$ cat src/rtl/sbus_tx_scheduler.sv
// sbus_tx_scheduler: shares one uart_tx between a byte-echo path and a periodic SBUS frame replayer.
// Define SBUS_FAILSAFE_EN to force the frame-lost/failsafe flags in byte 23 after FAILSAFE_FRAMES silent periods.
module sbus_tx_scheduler #(
   parameter int CLK_HZ          = 50000000,
   parameter int FRAME_PERIOD_US = 14000,
   parameter int PAYLOAD_BITS    = 11,
   parameter int FRAME_BYTES     = 25,
   parameter int SHIFT_REG_LEN   = 200,
   parameter int FAILSAFE_FRAMES = 4
) (
   input  logic                     clk,
   input  logic                     reset,
   input  logic                     echo_valid,
   input  logic [PAYLOAD_BITS-1:0]  echo_data,
   output logic                     echo_drop,
   input  logic [SHIFT_REG_LEN-1:0] frame_in,
   input  logic                     frame_in_valid,
   input  logic                     uart_tx_busy,
   output logic                     uart_tx_en,
   output logic [PAYLOAD_BITS-1:0]  uart_tx_data,
   output logic                     frame_active,
   output logic                     frame_overrun
);
   localparam int PERIOD = CLK_HZ / 1000000 * FRAME_PERIOD_US;
   localparam int TW = PERIOD > 1 ? $clog2(PERIOD) : 1;
   localparam int IW = FRAME_BYTES > 1 ? $clog2(FRAME_BYTES) : 1;
   typedef enum logic [1:0] {IDLE, ISSUE, WAIT_BUSY, WAIT_DONE} state_t;
   state_t state_q, state_d;
   logic src_q, src_d;
   logic [TW-1:0] timer_q, timer_d;
   logic pend_q, pend_d, have_q, have_d, active_q, active_d, full_q, full_d;
   logic [SHIFT_REG_LEN-1:0] shadow_q, shadow_d, tx_q, tx_d, snap;
   logic [IW-1:0] idx_q, idx_d;
   logic [PAYLOAD_BITS-1:0] ebuf_q, ebuf_d;
   logic [7:0] cur;
   logic tick, drain;

   assign tick = timer_q == TW'(PERIOD - 1);
   assign drain = state_q == WAIT_DONE && !src_q && !uart_tx_busy;
   // The tx register shifts left per byte, so the byte on air is always the top one.
   assign cur = tx_q[SHIFT_REG_LEN-1 -: 8];
   assign uart_tx_data = src_q ? PAYLOAD_BITS'({2'b11, ^cur, cur}) : ebuf_q;
   assign uart_tx_en = state_q == ISSUE && !uart_tx_busy;
   assign echo_drop = echo_valid && full_q && !drain;
   assign frame_overrun = tick && (pend_q || active_q);
   assign frame_active = active_q;

`ifdef SBUS_FAILSAFE_EN
   localparam int FW = $clog2(FAILSAFE_FRAMES + 1);
   localparam logic [SHIFT_REG_LEN-1:0] FS_MASK = SHIFT_REG_LEN'(12) << (8 * (FRAME_BYTES - 24));
   logic [FW-1:0] fs_cnt_q, fs_cnt_d;
   logic seen_q, seen_d;
   // A period only counts as silent if no frame arrived anywhere inside it.
   always_comb begin
      fs_cnt_d = fs_cnt_q;
      seen_d = seen_q;
      if (frame_in_valid) begin
         fs_cnt_d = '0;
         seen_d = 1'b1;
      end else if (tick) begin
         seen_d = 1'b0;
         if (!seen_q && fs_cnt_q != FW'(FAILSAFE_FRAMES)) fs_cnt_d = fs_cnt_q + 1'b1;
      end
   end
   always_ff @(posedge clk or posedge reset)
      if (reset) begin
         fs_cnt_q <= '0;
         seen_q <= 1'b0;
      end else begin
         fs_cnt_q <= fs_cnt_d;
         seen_q <= seen_d;
      end
   assign snap = fs_cnt_q == FW'(FAILSAFE_FRAMES) ? shadow_q | FS_MASK : shadow_q;
`else
   assign snap = shadow_q;
`endif

   always_comb begin
      timer_d = tick ? '0 : timer_q + 1'b1;
      shadow_d = frame_in_valid ? frame_in : shadow_q;
      have_d = have_q | frame_in_valid;
      ebuf_d = ebuf_q;
      full_d = full_q & ~drain;
      if (echo_valid && !echo_drop) begin
         ebuf_d = echo_data;
         full_d = 1'b1;
      end
      state_d = state_q;
      src_d = src_q;
      pend_d = pend_q;
      active_d = active_q;
      tx_d = tx_q;
      idx_d = idx_q;
      case (state_q)
         IDLE:
            if (pend_q && have_q) begin
               state_d = ISSUE;
               src_d = 1'b1;
               tx_d = snap;
               idx_d = '0;
               active_d = 1'b1;
               pend_d = 1'b0;
            end else begin
               pend_d = 1'b0;
               if (full_q) begin
                  state_d = ISSUE;
                  src_d = 1'b0;
               end
            end
         ISSUE: if (!uart_tx_busy) state_d = WAIT_BUSY;
         WAIT_BUSY: if (uart_tx_busy) state_d = WAIT_DONE;
         WAIT_DONE:
            if (!uart_tx_busy) begin
               if (!src_q || idx_q == IW'(FRAME_BYTES - 1)) begin
                  state_d = IDLE;
                  active_d = 1'b0;
               end else begin
                  state_d = ISSUE;
                  idx_d = idx_q + 1'b1;
                  tx_d = tx_q << 8;
               end
            end
      endcase
      if (tick) pend_d = 1'b1;
   end

   always_ff @(posedge clk or posedge reset)
      if (reset) begin
         state_q <= IDLE;
         src_q <= 1'b0;
         timer_q <= '0;
         pend_q <= 1'b0;
         have_q <= 1'b0;
         active_q <= 1'b0;
         full_q <= 1'b0;
         shadow_q <= '0;
         tx_q <= '0;
         idx_q <= '0;
         ebuf_q <= '0;
      end else begin
         state_q <= state_d;
         src_q <= src_d;
         timer_q <= timer_d;
         pend_q <= pend_d;
         have_q <= have_d;
         active_q <= active_d;
         full_q <= full_d;
         shadow_q <= shadow_d;
         tx_q <= tx_d;
         idx_q <= idx_d;
         ebuf_q <= ebuf_d;
      end
endmodule

$ cat config.mk
export PLATFORM = asap7
export DESIGN_NAME = sbus_tx_scheduler
export DESIGN_NICKNAME = d
export VERILOG_FILES = /design/src/rtl/sbus_tx_scheduler.sv
export SDC_FILE = /design/constraint.sdc
export NUM_CORES = 1
export LEC_CHECK = 0
export ABC_CLOCK_PERIOD_IN_PS = 2790
export BUFFER_PORTS_ARGS = -buffer_cell BUFx2_ASAP7_75t_R
export CORE_MARGIN = 1
export CORE_UTILIZATION = 60
export CORNER = WC
export CTS_CLUSTER_SIZE = 30
export DETAILED_ROUTE_END_ITERATION = 7
export PLACE_DENSITY = 0.85
export SETUP_SLACK_MARGIN = 30.0
export SYNTH_ARGS = -nofsm -noshare
export SYNTH_HDL_FRONTEND = slang
export SYNTH_SLANG_ARGS = --single-unit
$ cat constraint.sdc
# times in ps, capacitances in fF
create_clock -name clk -period 2790 [get_ports clk]
set_input_delay 418.5 -clock clk [delete_from_list [all_inputs] [get_ports clk]]
set_output_delay 418.5 -clock clk [all_outputs]
set_load 0.5 [all_outputs]
[Word-level counts from Yosys, hierarchy flattened]
Index checks and enable logic that the tools add are counted.
Word-level totals
  register bits after elaboration: 443
  input port bits: 216
  output and inout port bits: 15
  logic and storage cells: 77
Operators by class
  add/sub/neg operators: 2
  equality and inequality tests: 12
  mux-type cells: 26
  bitwise gates (word level): 3
  reduce and logical (&&, ||, !) cells: 23
Operator list (count)
  two-way mux 200 bit: 3
  one-hot mux 200 bit (2 select lines): 1
  adder 20 x 1 -> 20 bit (second input constant): 1
  == test 20 bit (second input constant): 1
  two-way mux 20 bit: 1
  two-way mux 5 bit: 3
  AND reduction 4 bit: 3
  two-way mux 11 bit: 1
  two-way mux 2 bit: 5
  inequality test 2 bit (second input constant): 5
  one-hot mux 5 bit (2 select lines): 1
  two-way mux 1 bit: 9
  logical AND 1 bit: 8
  one-hot mux 2 bit (4 select lines): 1
  parity 8 bit: 1
  nonzero test 2 bit: 3
  adder 5 x 1 -> 5 bit (second input constant): 1
  == test 5 bit (second input constant): 1
  == test 2 bit (second input constant): 2
  logical NOT 1 bit: 4
  inequality test 3 bit (second input constant): 1
  == test 2 x 1 -> 1 bit (second input constant): 1
  logical NOT 2 bit: 1
  logical OR 1 bit: 2
  6 further kinds: 6

[Longest topological paths before layout]
Gate-level depths: netlist of run 1.
  word-level depth: 8
  mapped depth: 8
  gate-level depth less buffers: 5

[Worst setup path after synthesis of run 1]
No wires, ideal clock.
  kind: in2out
  start point: in uart_tx_busy
  end point: out echo_drop
  arrival time: 497.6 ps
  required time: 2371.5 ps
  setup slack: 1873.9 ps
  cell stages on the path: 3
  path buffers: 0
  path through: NOR3x1 -> AOI21x1 -> AND2x2
Between the ends
  word-level cells in the longest chain between the ends: 4
RTL lines
  from (decl): RTL line 18  | input logic uart_tx_busy,
  logical NOT 1 bit
  logical AND 1 bit: RTL line 39  | assign drain = state_q == WAIT_DONE && !src_q && !uart_tx_busy;
  logical NOT 1 bit: RTL line 44  | assign echo_drop = echo_valid && full_q && !drain;
  logical AND 1 bit: RTL line 44
  to (decl): RTL line 15  | output logic echo_drop,
No other way between the ends.

[Final worst setup path of run 1]
  start point: reg state_q[1]
  end point: reg tx_q[69]
Between the ends
  word-level cells in the longest chain between the ends: 3
  elaborated cells on any way between the ends: 8
  those cells by class: 4 x eq/ne; 1 x mux; 3 x reduce/logical
RTL lines
  from (decl): RTL line 28  | state_t state_q, state_d;
  from (signal assigned): RTL line 141  | state_q <= state_d;
  == test 2 bit or logical NOT 2 bit (tied branches): RTL line 94  | case (state_q)
  inequality test 2 bit (no line) or nonzero test 2 bit (tied branches)
  AND reduction 4 bit (no line)
  to (signal assigned): RTL line 149  | tx_q <= tx_d;
  to (decl): RTL line 32  | logic [SHIFT_REG_LEN-1:0] shadow_q, shadow_d, tx_q, tx_d, snap;
Parallel ways exist; a longest one is shown, timed or not.
A chain may end at the register's enable or synchronous reset.

==> results_dict.tcl, run 1 <==
set metrics [dict create \
    ctsRootBufferMaster "BUFx8" \
    dp_hpwl_um 4052 \
    ys_async_sr_fraction 1.000 \
    finalCritPeriodShare 0.3803 \
    diodes 0 \
    instances_no_fill 2692 \
    synth_cell_types 28 \
    holdPathEnd "tx_q[41]" \
    fin_area_um2 350.2 \
    final_cell_mix "DFFASRHQNx1, TIEHIx1, BUFx2" \
    yosys.area.top_type "DFFASRHQNx1" \
    worstSetupPathType "register to register" \
    nets 2726 \
    netlist_area_um2 309.0 \
    synth_warnings 1 \
    ys_ff_latch 443 \
    yosys-top-cells-area "DFFASRHQNx1, AOI21x1, OA21x2" \
    gp_congestion 0.5685 \
    dr_wl_m3_um 2929 \
    grt_max_degree 121 \
    initial_utilization 0.6093 \
    clk_latency_ps 139 \
    grt.busiest_layer "M2" \
    die_y_um 24.69 \
    timing.hold.ws_ps 81.95 \
    post-cts-setup-buffer-count 0 \
    cts_tree "done" \
    leakage_nw 3267 \
    boundaryPins 231 \
    synth_simple_gate_area_frac 0.1896 \
    finalHoldViolCount 0 \
    cts_max_level 1 \
    m2Wirelength_um 2062 \
    dr_total_vias 20120 \
    area_growth_syn_to_layout_pct 13.35 \
    m4_usage 0.03700 \
    clock.fmax_mhz 942.6 \
    status "complete, but fails checks" \
    synth-xor-area-share 0.009863 \
    coreArea_um2 507.0 \
    setup_ws_ps 1729 \
    use_m2 0.2942 \
    numClockSinks 443 \
    dp_cells 2649 \
    r2r-start "state_q[1]" \
    tightest_slew_ps 337.1 \
    synth_top_area_frac 0.5436 \
    grt_pass1_vias 18660 \
    drive_gt1_frac 0.2989 \
    cp_max_fo 86 \
    critical_path_required_ps 2908 \
    wl_per_cell_um 2.226 \
    placed_area_um2 340.3 \
    hold_path.class "register to register" \
    die_x_um 24.69 \
    setup_viol 0 \
    viasPerCell 7.475 \
    cts_buffer_depth 3 \
    rr_worst_depth 8 \
    worstReg2RegEnd "tx_q[69]" \
    first_iter_violations 620 \
    io_buffers 230 \
    violations "slew limit" \
    cap_violations 0 \
    drc_errors 0 \
    synth_comb_area_leader "compound AO/OA/AOI/OAI gates" \
    finalSetupTns_ps 0 \
    relSlewSlack -0.05345 \
    powerDensity_nw_per_um2 1418 \
    post-place-ws_ps 1661 \
    synth-compound-area-share 0.2148 \
    ctsHoldBuffers 0 \
    syn_inst 1947 \
    yosysSeqAreaShare 0.5436 \
    overflow 0 \
    finalMaxSlewViolations 34 \
    ir_worst_vdd_uv 816.8 \
    grt_pass1_wl_um 9663 \
    start_kind "register" \
    drt_pass1_iterations 4 \
    clock_skew_ps 15.02 \
    rrSetupSlack_ps 1729 \
    rsz0062_at_grt "false" \
    route.m4.wl_um 820 \
    synth_adder_area_share 0 \
    globalRouteTotalUtil 0.1177 \
    avgSynthCellArea_um2 0.1587 \
    core.rowCount 83 \
    fin_crit_ps 1061 \
    final_antenna_net_count 0 \
    die_area_um2 609.6 \
    gr-usage-m3 0.2306 \
    cts_buffers 25 \
    path_clk_slew_ps 24 \
    crit_path_end_kind "register" \
    cp.arrival_ps 1179 \
    cts-resized-gates 0 \
    drt_wl_total_um 5993 \
    hold_path_depth 1 \
    hold_path_startpoint "tx_q[41]" \
    synth_ff_type "DFFASRHQNx1" \
]
-- worst max-delay path, cell delays in order, from the launching register on --
cell	delay (ps)
DFFASRHQNx1	139
NAND2x1	56
OR3x1	126
OAI21x1	43
BUFx5	91
NAND2x2	157
BUFx5	141
BUFx3	148
AOI21x1	36
-- through the flow --
stage | utilization | power [mW]
2_1_floorplan | - | 0.3795
5_1_grt | 0.6906 | 0.5132
4_1_cts | 0.6906 | 0.4964
6_report | 0.6906 | 0.4967
3_3_place_gp | 0.6712 | 0.3901
3_5_place_dp | 0.6712 | 0.3933
-- worst max-delay path by stage --
stage	from	endpoint	depth (start not counted)
finish	state_q[1]	tx_q[69]	8
global route	state_q[1]	tx_q[62]	8
CTS	state_q[1]	tx_q[69]	8
detailed placement	uart_tx_busy	tx_q[69]	7
global placement	uart_tx_busy	tx_q[74]	7
floorplan	reset	ebuf_q[0]	1
-- cell usage after synthesis (7+ instances only) --
library cell / n
DFFASRHQNx1: 443
BUFx2: 138
OR3x1: 11
BUFx3: 18
OAI22x1: 13
AND3x1: 199
AND2x2: 207
OR4x1: 7
AOI21x1: 202
OA21x2: 216
AO21x1: 198
XOR2x2: 9
NAND2x1: 224
OAI21x1: 9
INVx1: 15
XNOR2x2: 10
-- registers in the layout (all words and copies together), names as in the netlist, 2 cells and up --
name	flops
shadow_q	200
tx_q	200
idx_q	5
ebuf_q	11
timer_q	20
state_q	2
-- area by class of cell --
type	instances	area, um2
sequential	443	167.9
fill	2486	156.9
multi-input combinational	1326	128.0
timing repair buffer	255	19.38
tie	443	19.38
clock buffer	37	9.331
tap	166	4.841
inverter	16	0.8019
clock inverter	6	0.5249
-- logic make-up (layout without fill, tap and decap cells) --
| kind of cell | count (synthesis) | after routing |
|---|---|---|
| AOI/OAI and AO/OA | 642 | 642 |
| xor gates and xnor gates | 19 | 19 |
| buffers and inverters | 177 | 314 |
| DFF | 443 | 443 |
| other | 1 | 443 |
| and+or+nand+nor | 665 | 665 |
-- report_power, final --
part / total (mW) / internal, mW / switching (mW) / leakage, nW
Combinational: 0.177 / 0.0820 / 0.0929 / 1880
Clock: 0.105 / 0.0552 / 0.0494 / 206
Sequential: 0.215 / 0.186 / 0.0277 / 1180
-- routing by layer --
metal | up-vias | share of wire
M1 | 7261 | -
M2 | 11320 | 0.34
M3 | 1387 | 0.49
M4 | 156 | 0.14
M5 | 0 | 0.030
M6 | 0 | 0
M7 | - | 0
Power figures use the tool's default switching activity.
==> inputs of run 2 (changes only) <==
--- a/config.mk
+++ b/config.mk
@@ -5,7 +5,7 @@
 export SDC_FILE = /design/constraint.sdc
 export NUM_CORES = 1
 export LEC_CHECK = 0
-export ABC_CLOCK_PERIOD_IN_PS = 2790
+export ABC_CLOCK_PERIOD_IN_PS = 980
 export BUFFER_PORTS_ARGS = -buffer_cell BUFx2_ASAP7_75t_R
 export CORE_MARGIN = 1
 export CORE_UTILIZATION = 60
==> constraint.sdc (replaced) <==
# times in ps, capacitances in fF
create_clock -name clk -period 980 [get_ports clk]
set_input_delay 147 -clock clk [delete_from_list [all_inputs] [get_ports clk]]
set_output_delay 147 -clock clk [all_outputs]
set_load 0.5 [all_outputs]
==> results_dict.tcl, run 2 (synthesized netlist as in run 1, its figures left out) <==
set metrics [dict create \
    status "finished, final reports clean" \
    final_antenna_net_count 0 \
    leakage_nw 3268 \
    reg.largest.list "shadow_q x200, tx_q x200, timer_q x20" \
    die_area_um2 609.6 \
    die_y_um 24.69 \
    clock_skew_ps 14.77 \
    num-fill-cells 2442 \
    fin_area_um2 350.3 \
    rrSetupSlack_ps 177 \
    powerDensity_nw_per_um2 4017 \
    boundaryPins 231 \
    fin_crit_ps 802.7 \
    cap_violations 0 \
    finalCritPeriodShare 0.8191 \
    finalHoldViolCount 0 \
    cp_max_fo 88 \
    rsz0062_at_grt "false" \
    numClockSinks 443 \
    cts_max_level 1 \
    viasPerCell 7.484 \
    dr_total_vias 20160 \
    clk_latency_ps 137 \
    coreArea_um2 507.0 \
    seq_area_um2 167.9 \
    die_x_um 24.69 \
    final_cell_mix "DFFASRHQNx1, TIEHIx1, BUFx2" \
    multiInputGateArea_um2 128.0 \
    placed_area_um2 340.8 \
    ctsHoldBuffers 0 \
    setup_viol 0 \
    start_kind "register" \
    diodes 0 \
    finalSetupTns_ps 0 \
    cts-resized-gates 0 \
    drc_errors 0 \
    drt_wl_total_um 6086 \
    cp.arrival_ps 920 \
    grt_pass1_wl_um 9827 \
    core.rowCount 83 \
    crit_path_end_kind "register" \
    drive_gt1_frac 0.2994 \
    grt_max_degree 102 \
    globalRouteTotalUtil 0.1199 \
    first_iter_violations 580 \
    grt_pass1_vias 19000 \
    post-cts-setup-buffer-count 0 \
    nets 2730 \
    cts_buffer_depth 3 \
    critical_path_required_ps 1097 \
    finalMaxSlewViolations 0 \
    ctsRootBufferMaster "BUFx8" \
    gp_congestion 0.5577 \
    ir_worst_vdd_uv 1984 \
    cts_tree "done" \
    wl_per_cell_um 2.259 \
    io_buffers 230 \
    initial_utilization 0.6093 \
    dp_hpwl_um 4181 \
    hold_path.class "input port to register" \
    relSlewSlack 0.1151 \
    overflow 0 \
    clock.fmax_mhz 1246 \
    tightest_slew_ps 283.2 \
    worstSetupPathType "register to register" \
    final_util 0.6908 \
    path_clk_slew_ps 25 \
    area_growth_syn_to_layout_pct 13.38 \
    drt_pass1_iterations 4 \
    cts_buffers 24 \
]
run 2: cell count changes in the layout (fill, tap and decap cells not counted), moves of 2 or more:
| cell | change |
|---|---|
| BUFx2 | +5 |
| BUFx8 | -2 |
| BUFx5 | -3 |
| INVx4 | -4 |
| BUFx3 | +2 |
run 2: routing by layer:
layer,routed length (um),global-route usage,share of wire,up-vias
M3,3068,0.2455,0.50,1389
M7,0,0,0,-
M5,154,0.02104,0.025,2
M6,0,0,0,0
M2,2129,0.2990,0.35,11340
M4,733,0.02618,0.12,160
M1,-,-,-,7267
run 2: cell type report:
| class | instances | share of cell area |
|---|---|---|
| clock inverters | 4 | 0.0009573 |
| inverters | 16 | 0.002581 |
| well taps | 166 | 0.01382 |
| multi-input cells | 1326 | 0.3654 |
| clock buffers | 36 | 0.02622 |
| tie cells | 443 | 0.05532 |
| repair buffers | 260 | 0.05627 |
| flip-flops and latches | 443 | 0.4794 |
run 2: final timing paths:
check / from / cells after the start / to
setup reg to reg: state_q[1] / 6 / tx_q[105]
hold reg to reg: shadow_q[1] / 1 / tx_q[1]
hold / removal: frame_in[176] / 2 / shadow_q[176]
max in group asynchronous: reset / 3 / shadow_q[54]
setup / recovery: state_q[1] / 6 / tx_q[105]
min in group asynchronous: reset / 2 / shadow_q[35]
run 2: through the flow:
step / power, mW / setup WS [ps] / cells / hold slack [ps]
6_report: 1.407 / 177.3 / 2694 / 39.51
5_1_grt: 1.452 / 156.2 / 2694 / 31.51
4_1_cts: 1.406 / 195.6 / 2694 / 34.77
3_5_place_dp: 1.118 / 206.6 / 2654 / 83.10
3_3_place_gp: 1.110 / 221.3 / 2654 / 82.28
2_1_floorplan: 1.065 / 125.5 / 2389 / 78.85
run 2: worst max-delay path, stage by stage (launching register included):
cell and delay (ps):
DFFASRHQNx1 136, OR2x2 131, BUFx2 164, BUFx5 134, AO21x1 76, AND3x1 47
AOI21x1 17
run 2: report_power, final:
| group | switching (mW) | total, mW | internal, mW | leakage, nW |
|---|---|---|---|---|
| combinational | 0.268 | 0.502 | 0.233 | 1890 |
| clock | 0.138 | 0.293 | 0.154 | 200 |
| sequential | 0.0808 | 0.612 | 0.530 | 1180 |
==> inputs of run 3 (changes only) <==
--- a/config.mk
+++ b/config.mk
@@ -5,14 +5,14 @@
 export SDC_FILE = /design/constraint.sdc
 export NUM_CORES = 1
 export LEC_CHECK = 0
-export ABC_CLOCK_PERIOD_IN_PS = 980
+export ABC_CLOCK_PERIOD_IN_PS = 730
 export BUFFER_PORTS_ARGS = -buffer_cell BUFx2_ASAP7_75t_R
 export CORE_MARGIN = 1
-export CORE_UTILIZATION = 60
+export CORE_UTILIZATION = 54
 export CORNER = WC
 export CTS_CLUSTER_SIZE = 30
 export DETAILED_ROUTE_END_ITERATION = 7
-export PLACE_DENSITY = 0.85
+export PLACE_DENSITY = 0.81
 export SETUP_SLACK_MARGIN = 30.0
 export SYNTH_ARGS = -nofsm -noshare
 export SYNTH_HDL_FRONTEND = slang
==> constraint.sdc (replaced) <==
# times in ps, capacitances in fF
create_clock -name clk -period 730 [get_ports clk]
set_input_delay 109.5 -clock clk [delete_from_list [all_inputs] [get_ports clk]]
set_output_delay 109.5 -clock clk [all_outputs]
set_load 0.5 [all_outputs]
==> results_dict.tcl, run 3 (synthesized netlist as in run 1, its figures left out) <==
set metrics [dict create \
    status "finished, final reports clean" \
    coreArea_um2 567.1 \
    finalHoldViolCount 0 \
    dr_total_vias 21040 \
    cp_num_buf_inv 1 \
    crit_path_end_kind "output pin" \
    grt_pass1_vias 19380 \
    first_iter_violations 561 \
    comb_power_share 0.356 \
    drc_errors 0 \
    io_buffers 230 \
    clock_power_share 0.221 \
    cpMaxStageDelayCell "DFFASRHQNx1" \
    dp_cells 2678 \
    start_kind "register" \
    clock_skew_ps 15.14 \
    core.rowCount 88 \
    die_y_um 25.92 \
    fin_crit_ps 663.6 \
    rsz0062_at_grt "false" \
    path_clk_slew_ps 24 \
    cp_max_fo 11 \
    final_antenna_net_count 0 \
    p_switching_uw 669.8 \
    cts_max_level 1 \
    clock.fmax_mhz 1507 \
    worstSetupPathType "register to output pin" \
    dp_hpwl_um 4260 \
    final_common_cell "BUFx2" \
    crit_path_max_incr_delay_ps 116 \
    reg.largest.list "shadow_q x200, tx_q x200, timer_q x20" \
    cp.arrival_ps 554 \
    final_cell_mix "BUFx2, DFFASRHQNx1, TIEHIx1" \
    finalMaxSlewViolations 0 \
    finalSetupTns_ps 0 \
    setup_viol 0 \
    leakage_nw 3528 \
    wl_per_cell_um 2.154 \
    gp_congestion 0.5625 \
    nets 2953 \
    cap_violations 0 \
    cp_cell_sequence "OR4x1 -> OR4x1 -> OR4x1 -> AOI21x1 -> BUFx2" \
    diodes 0 \
    hold_path.class "input port to register" \
    cts_tree "done" \
    cts_buffers 26 \
    ir_worst_vdd_uv 4003 \
    finalCritPeriodShare 0.9090 \
    initial_utilization 0.5448 \
    boundaryPins 231 \
    viasPerCell 7.174 \
    die_area_um2 671.8 \
    drt_pass1_iterations 4 \
    ctsRootBufferMaster "BUFx8" \
    overflow 0 \
    area_growth_syn_to_layout_pct 19.37 \
    critical_path_required_ps 621 \
    drive_gt1_frac 0.3576 \
    globalRouteTotalUtil 0.1118 \
    path_delay_family "simple AND/OR/NAND/NOR gates" \
    grt_max_degree 105 \
    powerDensity_nw_per_um2 5259 \
    numClockSinks 443 \
    grt_pass1_wl_um 10040 \
    p_sw_frac 0.3453 \
    instances_no_fill 2933 \
    tightest_slew_ps 289.1 \
    drt_wl_total_um 6317 \
    cp_common_cell "OR4x1" \
    cts_buffer_depth 3 \
    internal-power_mw 1.266 \
    die_x_um 25.92 \
    clk_latency_ps 139 \
    relSlewSlack 0.09661 \
    pwr-share-seq 0.423 \
]
-- run 3: changes by cell type in the layout (fill, tap and decap cells not counted), moves of 2 or more --
cell     previous run  this run
INVx3               2         5
BUFx6f              3        12
BUFx5              10         7
BUFx16f            22        24
INVx4               2         4
BUFx2             244       459
BUFx3               7         5
-- run 3: layout make-up --
class                           instances  area [um2]
Fill cell                            2651       198.3
Multi-Input combinational cell       1326       128.0
Tap cell                              176       5.132
Sequential cell                       443       167.9
Timing Repair Buffer                  481       36.32
Tie cell                              443       19.38
Clock inverter                         11       1.254
Clock buffer                           37       9.856
Inverter                               16      0.9331
-- run 3: path summary, 6_finish.rpt --
kind,from,to,slack [ps],cells past startpoint
min,frame_in[189],shadow_q[189],8,2
max,timer_q[15],frame_overrun,66,5
min reg2reg,shadow_q[1],tx_q[1],80,1
min in group asynchronous,reset,shadow_q[10],11,3
max reg2reg,state_q[0],tx_q[163],134,6
max in group asynchronous,reset,tx_q[163],461,4
-- run 3: worst register-to-register path: cells and delay by family, from the launching register on --
kind / cells / stage delay [ps]
simple gates: 2 / 176
flops: 1 / 137
compound gates: 2 / 63
buf+inv: 2 / 208
-- run 3: stage by stage --
step	utilization	setup WS, ps	hold WS, ps	power [mW]	instance area, um2
floorplan	-	95.26	78.85	1.427	328.3
global placement	0.6041	170.4	82.30	1.492	342.6
detailed placement	0.6041	157.0	82.95	1.504	342.6
CTS	0.6444	59.93	0.007258	1.938	365.4
global route	0.6503	44.21	0.05053	2.004	368.8
finish	0.6503	66.43	7.859	1.940	368.8
-- run 3: routing by layer --
metal | wire length (um) | vias to the layer above | part of all wire | GRT usage
M7 | 0 | - | 0 | 0
M1 | - | 7719 | - | -
M5 | 205 | 0 | 0.032 | 0.02071
M4 | 661 | 195 | 0.10 | 0.02293
M2 | 2282 | 11780 | 0.36 | 0.2769
M6 | 0 | 0 | 0 | 0
M3 | 3168 | 1344 | 0.50 | 0.2289
-- run 3: repair_timing --
item / in CTS / in global routing
hold buffers: 161 / 46
hold endpoints to repair: 175 / 46
endpoints found under the setup margin: 0 / 0
setup buffers: 0 / 0
resized for setup: 0 / 0
-- run 3: power by group through the flow --
| stage | sequential (mW) | combinational (mW) | clock (mW) |
|---|---|---|---|
| global route | 0.828 | 0.727 | 0.448 |
| global placement | 0.827 | 0.665 | 0 |
| finish | 0.821 | 0.691 | 0.428 |
| floorplan | 0.811 | 0.616 | 0 |
| CTS | 0.820 | 0.686 | 0.432 |
| detailed placement | 0.829 | 0.674 | 0 |
